**src/rtl/ysyx_22040127_fetch_pkg.sv**
```systemverilog
// Shared definitions for the instruction-fetch stage: state encodings,
// bus width, default boot address and small address helpers.
package ysyx_22040127_fetch_pkg;

    localparam logic [1:0] S_REQ  = 2'd0;
    localparam logic [1:0] S_WAIT = 2'd1;
    localparam logic [1:0] S_HOLD = 2'd2;

    localparam int unsigned IF_TO_ID_WIDTH = 64;

    localparam logic [31:0] FETCH_RESET_PC = 32'h8000_0000;

    // Sequential next pc; wraps naturally at 2^32.
    function automatic logic [31:0] fetch_next_pc(input logic [31:0] pc);
        return pc + 32'd4;
    endfunction

    // Redirect targets are forced onto a word boundary.
    function automatic logic [31:0] fetch_align_word(input logic [31:0] addr);
        return addr & 32'hFFFF_FFFC;
    endfunction

endpackage

```
**src/rtl/ysyx_22040127_fetch.sv**
```systemverilog
// Instruction-fetch stage: one outstanding request to instruction memory,
// registered hand-off to decode, and redirect handling that cancels any
// response already in flight.
module ysyx_22040127_fetch
    import ysyx_22040127_fetch_pkg::*;
#(
    parameter logic [31:0] RESET_PC = FETCH_RESET_PC
) (
    input  logic                      clk,
    input  logic                      rst,
    input  logic                      id_allowin,
    output logic                      if_to_id_valid,
    output logic [IF_TO_ID_WIDTH-1:0] if_to_id_bus,
    input  logic                      br_taken,
    input  logic [31:0]               br_target,
    output logic                      imem_req,
    output logic [31:0]               imem_addr,
    input  logic                      imem_addr_ok,
    input  logic                      imem_data_ok,
    input  logic [31:0]               imem_rdata
);

    logic [1:0]                state_q, state_d;
    logic [31:0]               pc_q, pc_d;
    logic                      cancel_q, cancel_d;
    logic [IF_TO_ID_WIDTH-1:0] bus_q, bus_d;

    logic        redirect;
    logic [31:0] redirect_pc;

    // A branch only counts when decode is actually consuming its instruction.
    assign redirect    = br_taken & id_allowin;
    assign redirect_pc = fetch_align_word(br_target);

    // Next-state logic; a redirect outranks every other transition.
    always_comb begin
        state_d  = state_q;
        pc_d     = pc_q;
        cancel_d = cancel_q;
        bus_d    = bus_q;
        case (state_q)
            S_REQ: begin
                if (redirect) begin
                    pc_d = redirect_pc;
                    if (imem_addr_ok) begin
                        // The old address was accepted; its data must be dropped.
                        cancel_d = 1'b1;
                        state_d  = S_WAIT;
                    end
                end else if (imem_addr_ok) begin
                    state_d = S_WAIT;
                end
            end
            S_WAIT: begin
                if (redirect) begin
                    pc_d = redirect_pc;
                    if (imem_data_ok) begin
                        cancel_d = 1'b0;
                        state_d  = S_REQ;
                    end else begin
                        cancel_d = 1'b1;
                    end
                end else if (imem_data_ok) begin
                    if (cancel_q) begin
                        // Stale response: pc already points at the redirect target.
                        cancel_d = 1'b0;
                        state_d  = S_REQ;
                    end else begin
                        bus_d   = {imem_rdata, pc_q};
                        state_d = S_HOLD;
                    end
                end
            end
            S_HOLD: begin
                if (redirect) begin
                    pc_d    = redirect_pc;
                    state_d = S_REQ;
                end else if (id_allowin) begin
                    pc_d    = fetch_next_pc(pc_q);
                    state_d = S_REQ;
                end
            end
            default: begin
                state_d  = S_REQ;
                cancel_d = 1'b0;
            end
        endcase
    end

    // State, pc, cancel flag and output register update.
    always_ff @(posedge clk) begin
        if (rst) begin
            state_q  <= S_REQ;
            pc_q     <= RESET_PC;
            cancel_q <= 1'b0;
            bus_q    <= '0;
        end else begin
            state_q  <= state_d;
            pc_q     <= pc_d;
            cancel_q <= cancel_d;
            bus_q    <= bus_d;
        end
    end

    assign imem_req       = (state_q == S_REQ);
    assign imem_addr      = pc_q;
    // The held instruction is withdrawn in the cycle decode redirects.
    assign if_to_id_valid = (state_q == S_HOLD) & ~redirect;
    assign if_to_id_bus   = bus_q;

endmodule

```
**config.mk**
```make
export PLATFORM = asap7
export DESIGN_NAME = ysyx_22040127_fetch
export DESIGN_NICKNAME = d
export VERILOG_FILES = /design/src/rtl/ysyx_22040127_fetch_pkg.sv /design/src/rtl/ysyx_22040127_fetch.sv
export SDC_FILE = /design/constraint.sdc
export NUM_CORES = 1
export LEC_CHECK = 0
export ABC_CLOCK_PERIOD_IN_PS = 1427
export BUFFER_PORTS_ARGS = -buffer_cell BUFx2_ASAP7_75t_R
export CAP_MARGIN = 10
export CELL_PAD_IN_SITES_DETAIL_PLACEMENT = 1
export CELL_PAD_IN_SITES_GLOBAL_PLACEMENT = 1
export CORE_MARGIN = 1.5
export CORE_UTILIZATION = 43
export CORNER = WC
export CTS_BUF_LIST = BUFx8_ASAP7_75t_R BUFx16f_ASAP7_75t_R
export DETAILED_ROUTE_END_ITERATION = 10
export HOLD_SLACK_MARGIN = 10.0
export PLACE_DENSITY_LB_ADDON = 0.1
export SYNTH_ARGS = -nofsm -noshare
export SYNTH_HDL_FRONTEND = slang
export SYNTH_SLANG_ARGS = --single-unit
export TNS_END_PERCENT = 1
```
**constraint.sdc**
```tcl
# times in ps, capacitances in fF
create_clock -name clk -period 1427 [get_ports clk]
set_clock_uncertainty 10 [all_clocks]
set_input_delay 142.7 -clock clk [delete_from_list [all_inputs] [get_ports clk]]
set_output_delay 142.7 -clock clk [all_outputs]
set_load 3 [all_outputs]
```
Word level (Yosys, flattened, before mapping). Index checks and enable logic that the tools add are counted.

Input port bits: 70. Logic and storage cells: 43. Output and inout bits: 98. Bits in registers: 99.

Add/sub/neg operators: 1. Muxes and demuxes: 18. Reduce and logical (&&, ||, !) cells: 7. Equality and inequality tests: 8. Bitwise gates (word level): 5.

Operators by type and width (count): 32-bit 2-to-1 mux (3); 32-bit case mux with 2 select lines (1); 32-bit by 3-bit adder with 32-bit output, second input constant (1); 2-bit 2-to-1 mux (7); 4-bit AND reduction (2); 2-bit by 1-bit != test with 1-bit output, second input constant (3); 3-bit != test, second input constant (2); 2-bit case mux with 3 select lines (1); 3-bit AND reduction (2); 1-bit 2-to-1 mux (5); 1-bit inverter (3); 1-bit case mux with 3 select lines (1); 1-bit AND (2); 2-bit by 1-bit equality test with 1-bit output, second input constant (1); 2-bit equality test, second input constant (1); 2-bit zero test (1); 2-bit != test, second input constant (1); 2-bit nonzero test (1); 2-bit OR reduction (1).

Depth between registers and ports, before layout. Gate-level depths: netlist of run 1.

Word-level depth: 4. Depth in mapped cells: 9. Mapped depth without buffers: 5.

Least setup slack after synthesis of run 1. OpenSTA, ideal clock, no wires.

Path kind: input port to flip-flop. Start point: input id_allowin. End point: register bus_q[32] (netlist: if_to_id_bus[32]). Required time: 1408.5 ps. Data arrival time: 511.7 ps. Setup time: 8.5 ps. Stages on the path: 9. Setup slack: 896.8 ps. Cells stage by stage: BUFx2 > NAND2x1 > AND4x1 > BUFx2 > NAND2x1 > BUFx2 > OR2x2 > OA211x2 > BUFx2.

Longest elaborated chain between the ends: 3.

Ends and longest elaborated chain: start: declaration (line ysyx_22040127_fetch.sv:11) `input logic id_allowin,`; 1-bit AND (line ysyx_22040127_fetch.sv:32) `assign redirect = br_taken & id_allowin;`; 1-bit inverter; 4-bit AND reduction (no line); end signal: assignment (line ysyx_22040127_fetch.sv:101) `bus_q <= bus_d;`; end: declaration (line ysyx_22040127_fetch.sv:26) `logic [IF_TO_ID_WIDTH-1:0] bus_q, bus_d;`.

Every way passes these cells. A chain may end at the register's enable or synchronous reset.

Worst setup path after layout of run 1.
Start point: register pc_q[2] (netlist: imem_addr[2]). End point: register pc_q[24] (netlist: imem_addr[24]).

Longest elaborated chain between the ends: 4.

Ends and longest elaborated chain: start: declaration (line ysyx_22040127_fetch.sv:24) `logic [31:0] pc_q, pc_d;`; start signal: assignment (line ysyx_22040127_fetch.sv:99) `pc_q <= pc_d;`; 32-bit by 3-bit adder with 32-bit output (line ysyx_22040127_fetch_pkg.sv:15) `return pc + 32'd4;`; 32-bit 2-to-1 mux (line ysyx_22040127_fetch.sv:78) `end else if (id_allowin) begin`; 32-bit 2-to-1 mux (line ysyx_22040127_fetch.sv:75) `if (redirect) begin`; 32-bit case mux with 2 select lines (line ysyx_22040127_fetch.sv:41) `case (state_q)`.

Every way passes these cells. The select of a mux whose other input is x is not followed.

==> impl_metrics.yaml, run 1 <==
status:
  run_status: "finished, final reports clean"
detailed_routing:
  drc: 0
  antenna_left: 0
  vias: 5517
  drt_iter0_markers: 144
  wl_per_cell_microns: 2.27
  vias_per_cell: 6.86
  totalWireLength_mm: 1.83
  dr.pass1.iters: 3
final_layout:
  nets: 773
  drive_gt1_share_pct: 45.5
  stdcell_area_sq_um: 83.4
  antennaDiodeCount: 0
  area_growth_pct: 11.4
yosys:
  yosysTopAreaCell: "DFFHQNx1"
  synth-async-reset-ratio_pct: 0
  synthFlopType: "DFFHQNx1"
  synth_top_area_share_pct: 37.0
  synth_area_leaders: "DFFHQNx1 37%, BUFx2 11%, OA211x2 11%"
  syn-cell-area_sq_um: 74.8
  ys_seq_area_share_pct: 37.0
  synthXorXnorAreaFrac_pct: 0.214
  synthSimpleGateAreaFrac_pct: 19.1
  synth_cells: 642
  synth-seq-cells: 95
  yosysUniqueCellTypes: 30
  synth_comb_area_leader: "compound AO/OA/AOI/OAI gates"
  synth.avg_cell_area_sq_um: 0.117
  synth_compound_area_share_pct: 26.2
  yosys.area_share.adder_pct: 0
  yosysWarnings: 1
critical_path:
  worstSetupPathType: "flip-flop to flip-flop"
  required_ps: 1474
  end_kind: "flip-flop"
  critPathLaunchType: "flip-flop"
  critPathArrivalTime_ps: 670
  reg2reg_depth: 5
  cp_max_fo: 22
timing:
  maxClockFrequency_mhz: 1600
  slew_headroom_pct: 19.4
  fin_crit_ps: 623
  setup_viol_count_final: 0
  rsz0062_at_grt: "false"
  tightest_slew_ps: 258
  final-hold-violation-count: 0
  post-route-period-util_pct: 43.7
  setup_tns_ps: 0
  drv_slew: 0
clock_tree:
  cts-root-buf: "BUFx8"
  cts.sinks: 95
  clk_pin_slew_worst_paths_ps: 28
  htreeDepth: 3
  post-cts-setup-buffers: 0
  cts_made_buffers: 9
  insertion_delay_ps: 80
  cts_tree: "done"
  cts_resized: 0
  cts_max_path_buffers: 2
  cts_hold_buffers: 0
global_routing:
  grt_pass1_vias: 5429
  grt_usage_pct: 8.43
  grt_overflow_total: 0
  grt_pass1_wl_mm: 2.86
  grt_max_degree: 60
floorplan:
  start_util_pct: 43.8
  die_area_sq_um: 262
  rows: 48
  core_sq_um: 171
  die_w_microns: 16.2
  io_pins: 168
  die_h_microns: 16.2
flow_run:
  cap_viol_max_count: 0
placed_design:
  portBuffers: 161
  dp_hpwl_mm: 1.34
  placed_area_sq_um: 81.1
  gp_congestion: 0.568
power_and_ir_drop:
  vdd.ir_drop.worst_v: 0.000552
  p_leak_uw: 1.07
  p_per_area_nw_per_um2: 1680
hold_path:
  min_path_cells: 1
  min_path_type: "flip-flop to flip-flop"
-- stage by stage --
stage	instances	hold WS, ps	worst slack (ps)	power [uW]	utilization (%)
after global placement	788	74.8	754	98.3	47.5
after floorplan	645	71.0	897	92.9	-
after global routing	804	79.0	778	145	48.8
final	804	76.2	804	140	48.8
after CTS	804	76.9	805	141	48.8
after detailed placement	788	74.5	745	98.7	47.5
-- worst paths after layout --
path | start | to | slack [ps]
setup / recovery | imem_addr[2] | imem_addr[24] | 804
hold / removal | cancel_q | cancel_q | 76
setup reg to reg | imem_addr[2] | imem_addr[24] | 804
hold reg to reg | cancel_q | cancel_q | 76
-- logic make-up (layout without fill, tap and decap cells) --
| group | count (synthesis) | count (layout) |
|---|---|---|
| AOI/OAI and AO/OA | 172 | 172 |
| xor gates and xnor gates | 1 | 1 |
| buffers and inverters | 216 | 279 |
| DFF | 95 | 95 |
| other | 1 | 4 |
| and+or+nand+nor | 157 | 157 |
-- where the power goes --
group          switching (uW)  total [uW]  internal, uW
clock network            22.1        43.8          21.7
registers                2.74        70.1          67.1
logic                    13.6        26.1          11.8
total                    38.4         140           101
-- layout make-up --
class	count	area, sq um
repair buffers	166	12.1
multi-input cells	330	34.0
tie cells	4	0.175
well taps	96	2.80
flip-flops and latches	95	27.7
inverters	97	4.26
fillers	1232	87.4
clock buffers	11	1.92
clock inverters	5	0.394
-- cells in the mapped netlist, drive strengths merged (3+ instances only) --
cell,number
AND2,9
AND3,7
AND4,3
AO21,39
AO221,3
AO32,4
AOI21,15
AOI211,6
AOI221,3
BUF,119
DFFHQN,95
INV,97
NAND2,43
NOR2,12
OA21,21
OA211,71
OAI21,6
OR2,35
OR3,21
OR4,23
OR5,3
-- sequential cells by signal, indices dropped and copies added, names as in the netlist --
| register | cells |
|---|---|
| state_q | 2 |
| if_to_id_bus | 62 |
| imem_addr | 30 |
| cancel_q | 1 |
-- cells in the final DEF, fill, tap and decap left out, drive strengths merged, types with 9 or more instances in the layout --
cell type  count
OR4           23
AND2           9
INV          102
OA211         71
NOR2          12
NAND2         43
AOI21         15
BUF          177
OA21          21
OR2           35
DFFHQN        95
OR3           21
AO21          39
-- layer usage --
metal  vias to the layer above  routed length [microns]  GRT usage (%)
M3                         283                      802           15.5
M5                           0                      105           3.29
M7                           -                        0              0
M2                        2936                      781           19.6
M6                           0                        0              0
M4                         104                      137           2.87
M1                        2194                        -              -
-- worst max-delay path, stage by stage, from the launching register on --
cell and delay (ps):
DFFHQNx1 121, OR5x1 140, OR4x1 166, OR3x1 83
AOI22x1 25, AND4x1 50
No activity file was read; power rests on OpenSTA's default activity.
==> run 2: changes to the inputs <==
--- a/config.mk
+++ b/config.mk
@@ -5,13 +5,13 @@
 export SDC_FILE = /design/constraint.sdc
 export NUM_CORES = 1
 export LEC_CHECK = 0
-export ABC_CLOCK_PERIOD_IN_PS = 1427
+export ABC_CLOCK_PERIOD_IN_PS = 631
 export BUFFER_PORTS_ARGS = -buffer_cell BUFx2_ASAP7_75t_R
 export CAP_MARGIN = 10
 export CELL_PAD_IN_SITES_DETAIL_PLACEMENT = 1
 export CELL_PAD_IN_SITES_GLOBAL_PLACEMENT = 1
 export CORE_MARGIN = 1.5
-export CORE_UTILIZATION = 43
+export CORE_UTILIZATION = 40
 export CORNER = WC
 export CTS_BUF_LIST = BUFx8_ASAP7_75t_R BUFx16f_ASAP7_75t_R
 export DETAILED_ROUTE_END_ITERATION = 10
==> constraint.sdc (replaced) <==
# times in ps, capacitances in fF
create_clock -name clk -period 631 [get_ports clk]
set_clock_uncertainty 10 [all_clocks]
set_input_delay 63.1 -clock clk [delete_from_list [all_inputs] [get_ports clk]]
set_output_delay 63.1 -clock clk [all_outputs]
set_load 3 [all_outputs]
==> impl_metrics.yaml, run 2 (same netlist as run 1, synthesis figures left out) <==
status:
  run_status: "finished, final reports clean"
clock_tree:
  cts_tree: "done"
  clk_pin_slew_worst_paths_ps: 29
  post-cts-setup-buffers: 0
  cts_made_buffers: 9
  cts_resized: 0
  cts_max_path_buffers: 2
  cts_hold_buffers: 0
  cts-root-buf: "BUFx8"
  htreeDepth: 3
  cts.sinks: 95
  insertion_delay_ps: 79
timing:
  setup_viol_count_final: 0
  setup_tns_ps: 0
  setup_ws_ps: 91.9
  tightest_slew_ps: 220
  rsz0062_at_grt: "false"
  drv_slew: 0
  slew_headroom_pct: 31.4
  post-route-period-util_pct: 85.4
  whs_ps: 15.4
  fin_crit_ps: 539
  maxClockFrequency_mhz: 1850
  final-hold-violation-count: 0
detailed_routing:
  totalWireLength_mm: 1.87
  wl_per_cell_microns: 2.28
  vias: 5682
  dr.pass1.iters: 4
  m3_length_microns: 838
  wl_m2_microns: 793
  m4WireLength_microns: 132
  antenna_left: 0
  drc: 0
  vias_per_cell: 6.94
  drt_iter0_markers: 99
final_layout:
  largest_register_ffs: 62
  nets: 784
  fill_cells: 1288
  drive_gt1_share_pct: 46.3
  final_common_cell: "BUFx2"
  utilization_pct: 46.1
  mostFrequentLayoutCells: "172 x BUFx2, 97 x INVx1, 95 x DFFHQNx1"
  antennaDiodeCount: 0
  area_growth_pct: 13.5
global_routing:
  grt_max_degree: 46
  grt_pass1_vias: 5435
  grt_usage_pct: 8.00
  grt_overflow_total: 0
  grt_pass1_wl_mm: 2.89
floorplan:
  start_util_pct: 40.6
  die_w_microns: 16.7
  die_h_microns: 16.7
  io_pins: 168
  rows: 50
  core_sq_um: 184
  die_area_sq_um: 278
critical_path:
  critPathArrivalTime_ps: 586
  cp_max_fo: 22
  worstSetupPathType: "flip-flop to flip-flop"
  end_kind: "flip-flop"
  required_ps: 677
  path_cells: "OR5x1 -> OR4x1 -> BUFx2 -> OR3x1 -> OA211x2 -> AOI211x1"
  crit_family: "simple AND/OR/NAND/NOR gates"
  cpMaxStageDelayCell: "OR5x1"
  max_stage_delay_ps: 112
  critPathLaunchType: "flip-flop"
  reg2reg_slack_ps: 92
  path_buf_inv: 1
placed_design:
  gp_congestion: 0.532
  portBuffers: 161
  dp_hpwl_mm: 1.42
  pre_cts_ws_ps: 97.0
power_and_ir_drop:
  p_switching_uw: 87.0
  internal-power_uw: 240
  power_frac_seq_pct: 48.2
  pwr-share-clk_pct: 33.8
  power_uw: 328
  p_per_area_nw_per_um2: 3860
  vdd.ir_drop.worst_v: 0.00134
  p_leak_uw: 1.11
  comb_power_share_pct: 18.1
  switching_share_pct: 26.6
flow_run:
  cap_viol_max_count: 0
hold_path:
  min_path_type: "input pin to flip-flop"
[run 2: cell types whose count changed in the layout (fill, tap and decap cells not counted), sizes merged]
cell  delta
BUF     +13
INV      -2
[run 2: per-layer routing]
metal  up-vias  part of all wire, %  global-route usage [%]
M7           -                    0                       0
M6           0                    0                       0
M5           0                  5.6                    3.45
M4          91                  7.1                    2.37
M3         298                   45                    14.7
M2        3077                   42                    18.6
M1        2216                    -                       -
[run 2: power groups by stage]
stage	sequential (uW)	combinational, uW	clock [uW]
final	158	59.2	111
after global routing	158	62.5	117
after CTS	158	59.9	113
after detailed placement	163	59.7	0
after global placement	163	59.1	0
after floorplan	162	47.2	0
[run 2: through the flow]
stage / cell area (sq um) / cells
after detailed placement: 82.3 / 803
after CTS: 85.0 / 819
after floorplan: 75.0 / 645
after global placement: 82.3 / 803
final: 85.0 / 819
after global routing: 85.0 / 819
[run 2: cell type report]
class | count | area (sq um) | area share, %
multi-input combinational | 330 | 34.0 | 40.0
sequential | 95 | 27.7 | 32.6
timing repair buffer | 177 | 13.2 | 15.5
inverter | 97 | 4.26 | 5.01
tap | 100 | 2.92 | 3.43
clock buffer | 13 | 2.42 | 2.85
clock inverter | 3 | 0.262 | 0.309
tie | 4 | 0.175 | 0.206
[run 2: worst paths after layout]
kind,from,to,cells past startpoint
setup / recovery,imem_addr[9],imem_addr[23],6
hold / removal,br_target[29],imem_addr[29],3
setup reg to reg,imem_addr[9],imem_addr[23],6
hold reg to reg,cancel_q,cancel_q,1
[run 2: worst reg2reg max path, delay by kind of cell (launching register included)]
family / cells / stage delay, ps
buffers and inverters: 1 / 70
DFF: 1 / 108
and+or+nand+nor: 3 / 254
AOI/OAI and AO/OA: 2 / 76
==> run 3: changes to the inputs <==
--- a/config.mk
+++ b/config.mk
@@ -5,13 +5,13 @@
 export SDC_FILE = /design/constraint.sdc
 export NUM_CORES = 1
 export LEC_CHECK = 0
+export ABC_AREA = 1
 export ABC_CLOCK_PERIOD_IN_PS = 631
 export BUFFER_PORTS_ARGS = -buffer_cell BUFx2_ASAP7_75t_R
-export CAP_MARGIN = 10
 export CELL_PAD_IN_SITES_DETAIL_PLACEMENT = 1
 export CELL_PAD_IN_SITES_GLOBAL_PLACEMENT = 1
 export CORE_MARGIN = 1.5
-export CORE_UTILIZATION = 40
+export CORE_UTILIZATION = 41
 export CORNER = WC
 export CTS_BUF_LIST = BUFx8_ASAP7_75t_R BUFx16f_ASAP7_75t_R
 export DETAILED_ROUTE_END_ITERATION = 10
==> impl_metrics.yaml, run 3 <==
status:
  run_status: "finished, final reports clean"
yosys:
  synth_common_cells: "143 x OA21x2, 96 x INVx1, 95 x DFFHQNx1, 69 x NAND2x1, 47 x NOR2x1"
  synth_top_area_share_pct: 36.4
  yosysMostFrequentCell: "OA21x2"
  yosysTopAreaCell: "DFFHQNx1"
  yosysWarnings: 1
  syn-cell-area_sq_um: 76.0
  synth-seq-cells: 95
  synthFlopType: "DFFHQNx1"
  yosysUniqueCellTypes: 33
  synth_cells: 632
  synth-async-reset-ratio_pct: 0
  synth.avg_cell_area_sq_um: 0.120
  synth_area_leaders: "DFFHQNx1 36%, OA21x2 19%, NAND2x1 7.9%"
  ys_seq_area_share_pct: 36.4
floorplan:
  die_h_microns: 16.6
  start_util_pct: 42.4
  die_area_sq_um: 276
  rows: 49
  core_sq_um: 179
  io_pins: 168
  die_w_microns: 16.6
final_layout:
  largest_register_ffs: 62
  area_growth_pct: 19.1
  nets: 846
  mostFrequentLayoutCells: "166 x BUFx2, 143 x OA21x2, 96 x INVx1"
  antennaDiodeCount: 0
  drive_gt1_share_pct: 47.1
  final_common_cell: "BUFx2"
  fin_cells: 879
critical_path:
  reg2reg_slack_ps: 100
  crit_start: "state_q[1]"
  end_kind: "flip-flop"
  reg2reg_depth: 7
  regToRegStartpoint: "state_q[1]"
  r2r_end: "imem_addr[5]"
  worstSetupPathType: "flip-flop to flip-flop"
  required_ps: 688
  critPathArrivalTime_ps: 589
  cp_max_fo: 24
  critPathCapture: "imem_addr[5]"
  critPathLaunchType: "flip-flop"
flow_run:
  cap_viol_max_count: 0
power_and_ir_drop:
  vdd.ir_drop.worst_v: 0.00130
  comb_power_share_pct: 21.5
  power_frac_seq_pct: 47.6
  p_leak_uw: 1.14
  pwr-share-clk_pct: 30.8
  switching_share_pct: 28.2
  power_uw: 334
  p_per_area_nw_per_um2: 3690
  internal-power_uw: 239
  p_switching_uw: 94.1
timing:
  tightest_slew_ps: 282
  fin_crit_ps: 531
  maxClockFrequency_mhz: 1880
  slew_headroom_pct: 12.0
  drv_slew: 0
  setup_viol_count_final: 0
  setup_tns_ps: 0
  final-hold-violation-count: 0
  setup_ws_ps: 99.7
  rsz0062_at_grt: "false"
  post-route-period-util_pct: 84.2
global_routing:
  grt_max_degree: 69
  grt_usage_pct: 8.29
  grt_pass1_vias: 5632
  grt_pass1_wl_mm: 2.97
  grt_overflow_total: 0
detailed_routing:
  vias_per_cell: 6.53
  wl_per_cell_microns: 2.17
  dr.pass1.iters: 4
  wl_m2_microns: 804
  totalWireLength_mm: 1.91
  m4WireLength_microns: 107
  vias: 5739
  antenna_left: 0
  drt_iter0_markers: 64
  drc: 0
  m3_length_microns: 883
clock_tree:
  cts_made_buffers: 9
  insertion_delay_ps: 79
  cts-root-buf: "BUFx8"
  cts_tree: "done"
  cts.sinks: 95
  cts_max_path_buffers: 2
  clk_pin_slew_worst_paths_ps: 28
  htreeDepth: 3
placed_design:
  pre_cts_ws_ps: 102
  gp_congestion: 0.527
  portBuffers: 161
  dp.cells: 860
  dp_hpwl_mm: 1.44
hold_path:
  min_path_type: "input pin to flip-flop"
-- run 3: cell count changes after synthesis, moves of 23 or more --
cell,previous run,this run
BUFx2,116,21
OR2x2,35,2
OA211x2,71,3
OR4x1,23,0
NAND2x1,43,69
OA21x2,21,143
NOR2x1,12,47
-- run 3: power groups by stage --
stage,Combinational [uW],Sequential [uW],Clock (uW)
6_report,72.0,159,103
5_1_grt,76.0,160,109
4_1_cts,72.9,159,105
3_5_place_dp,72.3,164,0
3_3_place_gp,71.5,164,0
2_1_floorplan,53.6,164,0
-- run 3: final cells by class --
cell class                 count  area, sq um
clock inverter                 5        0.350
tap                           98         2.86
timing repair buffer         168         12.3
tie                            4        0.175
multi-input combinational    395         40.4
fill                        1329         88.8
clock buffer                  11         2.07
inverter                     103         4.65
sequential                    95         27.7
-- run 3: how the worst min path moves through the flow --
stage                                 from                to  slack (ps)  depth (start not counted)
after floorplan              br_target[31]     imem_addr[31]          65                          2
after global placement    if_to_id_bus[48]  if_to_id_bus[48]          91                          2
after detailed placement  if_to_id_bus[58]  if_to_id_bus[58]          91                          2
after CTS                     imem_data_ok        state_q[0]          17                          3
after global routing          imem_data_ok        state_q[0]          17                          3
final                         imem_data_ok        state_q[0]          19                          3
-- run 3: logic make-up after synthesis --
family,after synthesis,synth area share [%]
XOR/XNOR,3,0.652
AND/OR/NAND/NOR,163,20.6
other,1,0.0575
AO/OA/AOI/OAI,229,31.9
flip-flops,95,36.4
buffers and inverters,141,10.3
-- run 3: what timing repair did --
| action | 4_1_cts | 5_1_grt |
|---|---|---|
| hold buffers | 3 | 0 |
| resized for setup | 0 | 0 |
| endpoints found under the hold margin | 3 | 0 |
| setup buffers | 0 | 0 |
-- run 3: worst max-delay path, cell delays in order, from the launching register on --
cell	delay, ps
DFFHQNx1	99
INVx1	49
AND2x2	97
INVx2	114
OAI21x1	61
AOI21x1	37
NOR2x1	28
NOR3x1	22
-- run 3: metal layers --
layer  track usage (%)  up-vias  part of all wire (%)
M2                18.6     3079                    42
M4                2.45      109                   5.6
M6                   0        2                     0
M7                   0        -                     0
M5                3.36        2                   6.0
M1                   -     2295                     -
M3                16.0      252                    46
-- run 3: metrics by stage --
step	cell area, sq um	hold slack [ps]	util [%]
after floorplan	76.2	65.2	-
after detailed placement	87.9	90.7	49.0
after CTS	90.5	16.9	50.5
after global routing	90.5	16.5	50.5
after global placement	87.9	90.5	49.0
final	90.5	19.0	50.5
